$ cat config.mk
export PLATFORM = asap7
export DESIGN_NAME = branch_pred_unit
export DESIGN_NICKNAME = d
export VERILOG_FILES = /design/src/rtl/rv32i_types.sv /design/src/rtl/bp_sat_ctr_table.sv /design/src/rtl/branch_pred_unit.sv
export SDC_FILE = /design/constraint.sdc
export NUM_CORES = 2
export LEC_CHECK = 0
export ABC_AREA = 1
export BUFFER_PORTS_ARGS = -buffer_cell BUFx2_ASAP7_75t_R
export CORE_ASPECT_RATIO = 0.9
export CORE_UTILIZATION = 57
export CORNER = TC
export CTS_CLUSTER_DIAMETER = 50
export CTS_CLUSTER_SIZE = 24
export DETAILED_ROUTE_END_ITERATION = 8
export GPL_ROUTABILITY_DRIVEN = 0
export PLACE_DENSITY = 0.78
export SYNTH_ARGS = -nofsm -noshare
export SYNTH_HDL_FRONTEND = slang
export SYNTH_HIERARCHICAL = 1
export SYNTH_MINIMUM_KEEP_SIZE = 0
export SYNTH_SLANG_ARGS = --single-unit
$ cat constraint.sdc
# times in ps, capacitances in fF
create_clock -name clk -period 765 [get_ports clk]
set_clock_uncertainty 5 [all_clocks]
set_input_delay 76.5 -clock clk [delete_from_list [all_inputs] [get_ports clk]]
set_output_delay 76.5 -clock clk [all_outputs]
set_load 5 [all_outputs]
$ cat src/rtl/rv32i_types.sv
// Shared RV32I pipeline types: branch-prediction flag encoding and counter constants.
// Latency: n/a (types and constants only).
// Backpressure: n/a.
package rv32i_types;

   // Lookup result as seen by fetch: bit 0 = BTB hit, bit 1 = hit and predicted taken.
   typedef enum logic [1:0] {
      BP_MISS   = 2'b00,
      BP_HIT_NT = 2'b01,
      BP_HIT_T  = 2'b11
   } bpred_flag_t;

   // Weakly not-taken value of a 2-bit saturating counter (2^(n-1)-1 in general).
   localparam logic [1:0] BP_CTR_WEAK_NT = 2'b01;

endpackage

$ cat src/rtl/bp_sat_ctr_table.sv
// Pattern history table: 2^IDX_BITS saturating counters, one comb read port, one inc/dec write port.
// Latency: read is combinational; write lands on the next rising edge (same-cycle read sees old value).
// Backpressure: none; a write is accepted every cycle wr_en is high.
module bp_sat_ctr_table #(
   parameter int IDX_BITS = 8,
   parameter int CTR_BITS = 2
) (
   input  logic                clk,
   input  logic                rst,
   input  logic [IDX_BITS-1:0] rd_idx,
   output logic [CTR_BITS-1:0] rd_ctr,
   input  logic                wr_en,
   input  logic [IDX_BITS-1:0] wr_idx,
   input  logic                wr_inc
);

   localparam int                  ENTRIES  = 1 << IDX_BITS;
   // Weakly not-taken: MSB clear, all lower bits set.
   localparam logic [CTR_BITS-1:0] CTR_INIT = {1'b0, {(CTR_BITS-1){1'b1}}};
   localparam logic [CTR_BITS-1:0] CTR_MAX  = {CTR_BITS{1'b1}};
   localparam logic [CTR_BITS-1:0] CTR_MIN  = {CTR_BITS{1'b0}};

   logic [CTR_BITS-1:0] ctr_q [ENTRIES];

   assign rd_ctr = ctr_q[rd_idx];

   // Counter storage: reset to weakly not-taken, then saturating increment/decrement on writes.
   always_ff @(posedge clk or negedge rst) begin
      if (!rst) begin
         for (int i = 0; i < ENTRIES; i++) begin
            ctr_q[i] <= CTR_INIT;
         end
      end else if (wr_en) begin
         if (wr_inc) begin
            if (ctr_q[wr_idx] != CTR_MAX) begin
               ctr_q[wr_idx] <= ctr_q[wr_idx] + CTR_BITS'(1);
            end
         end else if (ctr_q[wr_idx] != CTR_MIN) begin
            ctr_q[wr_idx] <= ctr_q[wr_idx] - CTR_BITS'(1);
         end
      end
   end

endmodule

$ cat src/rtl/branch_pred_unit.sv
// Branch predictor: direct-mapped BTB plus bimodal/gshare PHT, with speculative global history.
// Latency: lookup is combinational from fetch PC; training and history recovery land next edge.
// Backpressure: none; fetch and execute may present a lookup and an update every cycle.
module branch_pred_unit
   import rv32i_types::*;
#(
   parameter int BTB_IDX_BITS = 5,
   parameter int PHT_IDX_BITS = 8,
   parameter int HIST_BITS    = 8,
   parameter int CTR_BITS     = 2,
   parameter int MODE         = 1
) (
   input  logic                 clk,
   input  logic                 rst,
   input  logic [31:0]          if_pc_in,
   input  logic                 if_valid,
   output logic [31:0]          predicted_pc,
   output logic [1:0]           btb_flag,
   output logic [HIST_BITS-1:0] pred_hist,
   input  logic                 update,
   input  logic [31:0]          ex_pc_in,
   input  logic                 ex_taken,
   input  logic [31:0]          br_out,
   input  logic [HIST_BITS-1:0] ex_hist,
   input  logic                 mispredict,
   output logic [31:0]          perf_updates,
   output logic [31:0]          perf_mispredicts
);

   localparam int BTB_ENTRIES = 1 << BTB_IDX_BITS;
   localparam int TAG_BITS    = 30 - BTB_IDX_BITS;

   logic                    btb_vld_q [BTB_ENTRIES];
   logic [TAG_BITS-1:0]     btb_tag_q [BTB_ENTRIES];
   logic [31:0]             btb_tgt_q [BTB_ENTRIES];
   logic [HIST_BITS-1:0]    ghist_q;
   logic [31:0]             perf_upd_q;
   logic [31:0]             perf_mis_q;

   logic [BTB_IDX_BITS-1:0] lk_btb_idx;
   logic [BTB_IDX_BITS-1:0] ex_btb_idx;
   logic [TAG_BITS-1:0]     lk_tag;
   logic [TAG_BITS-1:0]     ex_tag;
   logic [PHT_IDX_BITS-1:0] lk_pht_idx;
   logic [PHT_IDX_BITS-1:0] ex_pht_idx;
   logic [CTR_BITS-1:0]     lk_ctr;
   logic                    lk_hit;
   logic                    lk_pred_tk;
   bpred_flag_t             lk_flag;
   logic                    unused_bits;

   assign lk_btb_idx = if_pc_in[BTB_IDX_BITS+1:2];
   assign lk_tag     = if_pc_in[31:BTB_IDX_BITS+2];
   assign ex_btb_idx = ex_pc_in[BTB_IDX_BITS+1:2];
   assign ex_tag     = ex_pc_in[31:BTB_IDX_BITS+2];

   // Byte-offset PC bits, low counter bits and the history bit that shifts out are never consumed.
   assign unused_bits = ^{ex_pc_in[1:0], lk_ctr, ex_hist[HIST_BITS-1]};

   // PHT indexing: PC word index, optionally hashed with history (zero-extended) for gshare.
   always_comb begin
      lk_pht_idx = if_pc_in[PHT_IDX_BITS+1:2];
      ex_pht_idx = ex_pc_in[PHT_IDX_BITS+1:2];
      if (MODE != 0) begin
         lk_pht_idx = lk_pht_idx ^ PHT_IDX_BITS'(ghist_q);
         ex_pht_idx = ex_pht_idx ^ PHT_IDX_BITS'(ex_hist);
      end
   end

   bp_sat_ctr_table #(
      .IDX_BITS (PHT_IDX_BITS),
      .CTR_BITS (CTR_BITS)
   ) u_pht (
      .clk    (clk),
      .rst    (rst),
      .rd_idx (lk_pht_idx),
      .rd_ctr (lk_ctr),
      .wr_en  (update),
      .wr_idx (ex_pht_idx),
      .wr_inc (ex_taken)
   );

   // Lookup: BTB hit qualifies the counter's direction; a miss or not-taken falls through to PC+4.
   always_comb begin
      lk_hit       = btb_vld_q[lk_btb_idx] && (btb_tag_q[lk_btb_idx] == lk_tag);
      lk_pred_tk   = lk_hit && lk_ctr[CTR_BITS-1];
      lk_flag      = bpred_flag_t'({lk_pred_tk, lk_hit});
      predicted_pc = lk_pred_tk ? btb_tgt_q[lk_btb_idx] : (if_pc_in + 32'd4);
   end

   assign btb_flag         = lk_flag;
   assign pred_hist        = ghist_q;
   assign perf_updates     = perf_upd_q;
   assign perf_mispredicts = perf_mis_q;

   // BTB valid bits: cleared by reset, set when a taken branch resolves (allocate or overwrite).
   always_ff @(posedge clk or negedge rst) begin
      if (!rst) begin
         for (int i = 0; i < BTB_ENTRIES; i++) begin
            btb_vld_q[i] <= 1'b0;
         end
      end else if (update && ex_taken) begin
         btb_vld_q[ex_btb_idx] <= 1'b1;
      end
   end

   // BTB tag/target payload: only meaningful behind a valid bit, so it needs no reset.
   always_ff @(posedge clk) begin
      if (update && ex_taken) begin
         btb_tag_q[ex_btb_idx] <= ex_tag;
         btb_tgt_q[ex_btb_idx] <= br_out;
      end
   end

   // Speculative history: a resolved mispredict rebuilds it from the snapshot, beating fetch.
   always_ff @(posedge clk or negedge rst) begin
      if (!rst) begin
         ghist_q <= '0;
      end else if (update && mispredict) begin
         ghist_q <= {ex_hist[HIST_BITS-2:0], ex_taken};
      end else if (if_valid && lk_hit) begin
         ghist_q <= {ghist_q[HIST_BITS-2:0], lk_pred_tk};
      end
   end

   // Performance counters: saturate at all-ones rather than wrapping.
   always_ff @(posedge clk or negedge rst) begin
      if (!rst) begin
         perf_upd_q <= '0;
         perf_mis_q <= '0;
      end else if (update) begin
         if (perf_upd_q != 32'hFFFF_FFFF) begin
            perf_upd_q <= perf_upd_q + 32'd1;
         end
         if (mispredict && (perf_mis_q != 32'hFFFF_FFFF)) begin
            perf_mis_q <= perf_mis_q + 32'd1;
         end
      end
   end

endmodule
Yosys cells after proc, flatten, opt, wreduce, memory -nomap -nowiden
Memories as Yosys holds them, arrays and structs flattened.
Cells that the tools add are included.
{"block": "totals", "ramBits": 1824, "word_cells": 353, "ff_bits": 616, "inputBits": 110, "memories": 2}
{"block": "classes", "n_eq_ne": 5, "n_addsub": 5, "mux": 23, "bitwise": 7, "order_cmp": 6, "reduce_logical": 14}
{"memory": "btb_tgt_q", "depth": 32, "width": 32, "read_ports": 1, "rd_clocked_by_memory_dff": 0, "write_ports": 1, "line": "branch_pred_unit.sv:35", "rtl": "logic [31:0] btb_tgt_q [BTB_ENTRIES];"}
{"memory": "btb_tag_q", "depth": 32, "width": 25, "read_ports": 1, "rd_clocked_by_memory_dff": 0, "write_ports": 1, "line": "branch_pred_unit.sv:34", "rtl": "logic [TAG_BITS-1:0] btb_tag_q [BTB_ENTRIES];"}
{"cell": "$mux 512", "count": 3}
{"cell": "$bwmux 512", "count": 2}
{"cell": "$add 32x1->32 const B", "count": 2}
{"cell": "$ne 32x32->1 const B", "count": 2}
{"cell": "$add 32x3->32 const B", "count": 1}
{"cell": "$bmux 2 s8", "count": 2}
{"cell": "$mux 32", "count": 1}
{"cell": "$or 32x32->32", "count": 1}
{"cell": "$eq 25x25->1", "count": 1}
{"cell": "$ge 9x9->1 const B", "count": 2}
{"cell": "$not 8->9", "count": 2}
{"cell": "$demux 2 s8", "count": 1}
{"cell": "$mux 8", "count": 2}
{"cell": "$xor 8x8->8", "count": 2}
{"cell": "$ge 6x6->1 const B", "count": 2}
{"cell": "$not 5->6", "count": 2}
{"cell": "$mux 2", "count": 5}
{"cell": "$lt 9x1->1 const B", "count": 1}
{"cell": "$logic_and 1x1->1", "count": 8}
{"cell": "$lt 6x1->1 const B", "count": 1}
{"cell": "$reduce_bool 2->1", "count": 3}
{"cell": "$bmux 1 s5", "count": 1}
{"cell": "$demux 1 s5", "count": 1}
{"cell": "$mux 1", "count": 5}
{"cell": "6 further kinds", "count": 7}

Logic depth before layout (Yosys ltp)
{"block": "logic_depth", "ltp_word": 9, "ltp_mapped": 27, "ltp_nobuf": 19}

By module
The synthesis kept the hierarchy.
{"mod": "branch_pred_unit", "n_inst": 1, "cells_each": 11381, "area_each_um2": 1401.940}
{"mod": "bp_sat_ctr_table", "n_inst": 1, "cells_each": 5520, "area_each_um2": 646.638}

Worst setup path before layout
Ideal clock, no wire load.
{"block": "synth_path", "kind": "input-to-output", "start": "in if_pc_in[2]", "end": "out predicted_pc[11]", "arrival_ps": 793.6, "slack_ps": -110.1, "path_stages": 26, "cell_sequence": "BUFx3 BUFx4f BUFx3 BUFx3 BUFx3 BUFx2 BUFx2 BUFx2 BUFx2 XNOR2x2 BUFx2 BUFx2 BUFx2 BUFx2 NOR2x1 AO21x1 AO21x1 AOI21x1 NOR3x1 OAI21x1 AOI21x1 OAI21x1 OAI21x1 NAND2x2 BUFx3 OAI21x1"}
{"block": "synth_via", "elab_chain_len": 7, "word_cells_on_any_way": 16, "classes_between": "1 x add/sub; 1 x eq/ne; 7 x mux; 3 x bitwise; 2 x reduce/logical; 2 x memory"}
{"item": "from (decl)", "line": "branch_pred_unit.sv:15", "rtl": "input logic [31:0] if_pc_in,"}
{"item": "$xor 8x8->8", "line": "branch_pred_unit.sv:65", "rtl": "lk_pht_idx = lk_pht_idx ^ PHT_IDX_BITS'(ghist_q);"}
{"item": "named net lk_pht_idx[0]", "line": "branch_pred_unit.sv:44", "rtl": "logic [PHT_IDX_BITS-1:0] lk_pht_idx;"}
{"item": "$not 8->9 (implied by the code)", "line": "bp_sat_ctr_table.sv:25", "rtl": "assign rd_ctr = ctr_q[rd_idx];"}
{"item": "$bmux 2 s8", "line": "bp_sat_ctr_table.sv:25"}
{"item": "$mux 2 (implied by the code) (2 in series)", "line": "bp_sat_ctr_table.sv:25"}
{"item": "named net lk_ctr[1]", "line": "branch_pred_unit.sv:46", "rtl": "logic [CTR_BITS-1:0] lk_ctr;"}
{"item": "$logic_and 1x1->1", "line": "branch_pred_unit.sv:86", "rtl": "lk_pred_tk = lk_hit && lk_ctr[CTR_BITS-1];"}
{"item": "$mux 32", "line": "branch_pred_unit.sv:88", "rtl": "predicted_pc = lk_pred_tk ? btb_tgt_q[lk_btb_idx] : (if_pc_in + 32'd4);"}
{"item": "to (decl)", "line": "branch_pred_unit.sv:17", "rtl": "output logic [31:0] predicted_pc,"}
The timed path passes the listed nets, and every way through them passes these cells. The select of a mux whose other input is x is not followed.

Worst setup path in the final report
{"block": "layout_path", "start": "reg ghist_q[0], in the netlist pred_hist[0]", "end": "out predicted_pc[3]"}
{"block": "layout_via", "elab_chain_len": 7}
{"item": "from (decl)", "line": "branch_pred_unit.sv:36", "rtl": "logic [HIST_BITS-1:0] ghist_q;"}
{"item": "from (signal assigned)", "line": "branch_pred_unit.sv:120", "rtl": "ghist_q <= {ex_hist[HIST_BITS-2:0], ex_taken};"}
{"item": "from (signal assigned)", "line": "branch_pred_unit.sv:122", "rtl": "ghist_q <= {ghist_q[HIST_BITS-2:0], lk_pred_tk};"}
{"item": "$xor 8x8->8", "line": "branch_pred_unit.sv:65"}
{"item": "named net lk_pht_idx[0]", "line": "branch_pred_unit.sv:44"}
{"item": "$not 8->9 (implied by the code)", "line": "bp_sat_ctr_table.sv:25"}
{"item": "$bmux 2 s8", "line": "bp_sat_ctr_table.sv:25"}
{"item": "$mux 2 (implied by the code) (2 in series)", "line": "bp_sat_ctr_table.sv:25"}
{"item": "named net lk_ctr[1]", "line": "branch_pred_unit.sv:46"}
{"item": "$logic_and 1x1->1", "line": "branch_pred_unit.sv:86"}
{"item": "$mux 32", "line": "branch_pred_unit.sv:88"}
The timed path passes the listed nets, and every way through them passes these cells. The select of a mux whose other input is x is not followed.

==> results.cfg <==
[run_status]
status = finished, violations left
violations = slew limit, setup timing

[global_route]
grt_pass1_wl_microns = 75300
grt_overflow_total = 0
m3_usage = 0.331
m2_usage = 0.382
grt_max_degree = 176
grt_pass1_vias = 125000
busiest_layer = M2
use_m4 = 0.0436
grt_usage = 0.160

[final_layout]
diodes = 0
fillers = 18200
ff_latch_area_sq_um = 765
final_util = 0.594
multiInputGateArea_sq_um = 1030
fin_area_sq_um = 2090
fin_cells = 17300
finalNetCount = 16800
syn_to_final_growth_pct = 3.77
drive_gt1_frac = 0.144

[worst_setup_path]
crit_path_top_delay_cell = DFFASRHQNx1
worstRegToRegCells = 14
worst-path-max-fanout = 27
rrSetupSlack_ps = 188
cp_common_cell = OAI21x1
timing.critical_path.cells = XNOR2x2 -> BUFx3 -> BUFx10 -> NOR2x1 -> AO21x1 -> AO21x1 -> AO21x1 -> AOI21x1 -> NOR3x1 -> OAI21x1 -> AOI21x1 -> OAI21x1 -> OAI21x1 -> NAND2x2 -> BUFx12f -> BUFx12f -> OAI21x1 -> NAND2x1 -> BUFx3
worstPathRequired_ps = 684
endpoint_kind = output port
worstPathArrival_ps = 715
cp-start-kind = flip-flop
critPathMaxStageDelay_ps = 74
critPathKind = reg2out

[routing]
vias_per_cell = 8.40
wl_per_cell_microns = 2.99
wl_m2_microns = 16700
vias = 146000
drt_iter0_markers = 3252
drc = 0
drt-pass1-iter-count = 5
wl_m4_microns = 8650
wl_microns = 51900
ant_nets = 0
wl_m3_microns = 25300

[clocking]
cts_tree = built
clock_latency_ps = 134
cts_made_buffers = 115
cts.clk_slew.worst_paths_ps = 21
cts.sinks = 2440
cts_root_buffer = BUFx16f
htree_num_levels = 3
clk_path_buf_depth = 4

[placement]
port_buffers = 213
pre_cts_slack_ps = 0.947
dpl_cell_area_sq_um = 2010
dp.cells = 16900
hpwl_microns = 31200

[timing]
whs_ps = 21.5
worst_pin_slew_ps = 352
tns_ps = -549
fin_ws_ps = -31.1
clock.fmax_mhz = 1260
finalHoldViolCount = 0
setup_viol = 32
rsz0062_at_grt = true
fin_crit_sh = 1.04
slew_viol_final = 21
period_needed_ps = 796
relSlewSlack = -0.101

[synth]
syn_avg_cell_area_sq_um = 0.122
yosys_warnings = 33
syn_area_sq_um = 2010
syn-instance-count = 16500

[die]
start_util = 0.572
coreArea_sq_um = 3510
io_pins = 216
die_w_microns = 64.6
placementRows = 208
dieArea_sq_um = 3770
die_h_microns = 58.3

[job]
max_cap_viol_count = 0

[hold_path]
worstHoldPathType = in2reg
hold_depth = 4

[pwr]
power.total_mw = 9.72
leakage_nw = 1740
powerDensity_nw_per_um2 = 4660
peakVddDrop_mv = 3.21
==> state kept, by name (all words and copies together) (netlist names) <==
signal and flops:
perf_mispredicts 32, btb_tag_q 800, u_pht/ctr_q 512, pred_hist 8, btb_tgt_q 1024, perf_updates 32, btb_vld_q 32
==> worst paths after layout <==
kind	endpoint	startpoint
max	predicted_pc[3]	pred_hist[0]
min	btb_tgt_q[25][25]	br_out[25]
max reg2reg	perf_mispredicts[13]	perf_mispredicts[0]
min reg2reg	btb_vld_q[7]	btb_vld_q[7]
max in group asynchronous	u_pht/ctr_q[0]	rst
min in group asynchronous	perf_updates[24]	rst
==> report_power, final <==
part | leakage, nW | internal, mW | total, mW | switching [mW]
Combinational | 1150 | 0.982 | 2.43 | 1.45
Clock | 84.3 | 1.53 | 2.81 | 1.28
Sequential | 499 | 4.20 | 4.48 | 0.284
Total | 1740 | 6.71 | 9.72 | 3.01
==> worst max-delay path, delay by kind of cell (launching register included) <==
kind	cells	cell delay (ps)
flip-flops	1	74
AO/OA/AOI/OAI	9	193
buffers and inverters	5	140
XOR/XNOR	1	52
AND/OR/NAND/NOR	4	86
==> placed cells by master, fill, tap and decap left out, types with 151 or more instances in the layout <==
| cell | instances |
|---|---|
| AO21x1 | 1652 |
| AOI21x1 | 762 |
| BUFx6f | 151 |
| AO221x1 | 194 |
| NOR2x1 | 2246 |
| OAI21x1 | 1930 |
| DFFASRHQNx1 | 616 |
| BUFx3 | 234 |
| INVx1 | 2279 |
| TIEHIx1 | 616 |
| NAND2x1 | 1507 |
| AND3x1 | 427 |
| OA21x2 | 957 |
| BUFx2 | 427 |
| DFFHQNx1 | 1824 |
==> what timing repair did <==
action,in CTS,in global routing
pin swaps,15,14
setup endpoints to repair,33,33
endpoints found under the hold margin,860,0
cloned,4,2
resized for setup,80,21
hold buffers,223,0
setup buffers,14,5
==> cell type report <==
type                            count  share of cell area
Tie cell                          616              0.0129
Clock inverter                      2            0.000224
Tap cell                          626             0.00875
Sequential cell                  2440               0.367
Clock buffer                      147              0.0251
Timing Repair Buffer              849              0.0414
Inverter                         2301              0.0487
Multi-Input combinational cell  10400               0.496
==> routing by layer <==
| layer | up-vias | share of wire |
|---|---|---|
| M6 | 0 | 0.00027 |
| M2 | 80400 | 0.32 |
| M1 | 52600 | - |
| M5 | 16 | 0.024 |
| M4 | 763 | 0.17 |
| M7 | - | 0 |
| M3 | 11900 | 0.49 |
Note: power is estimated with default switching activity, not from simulation.
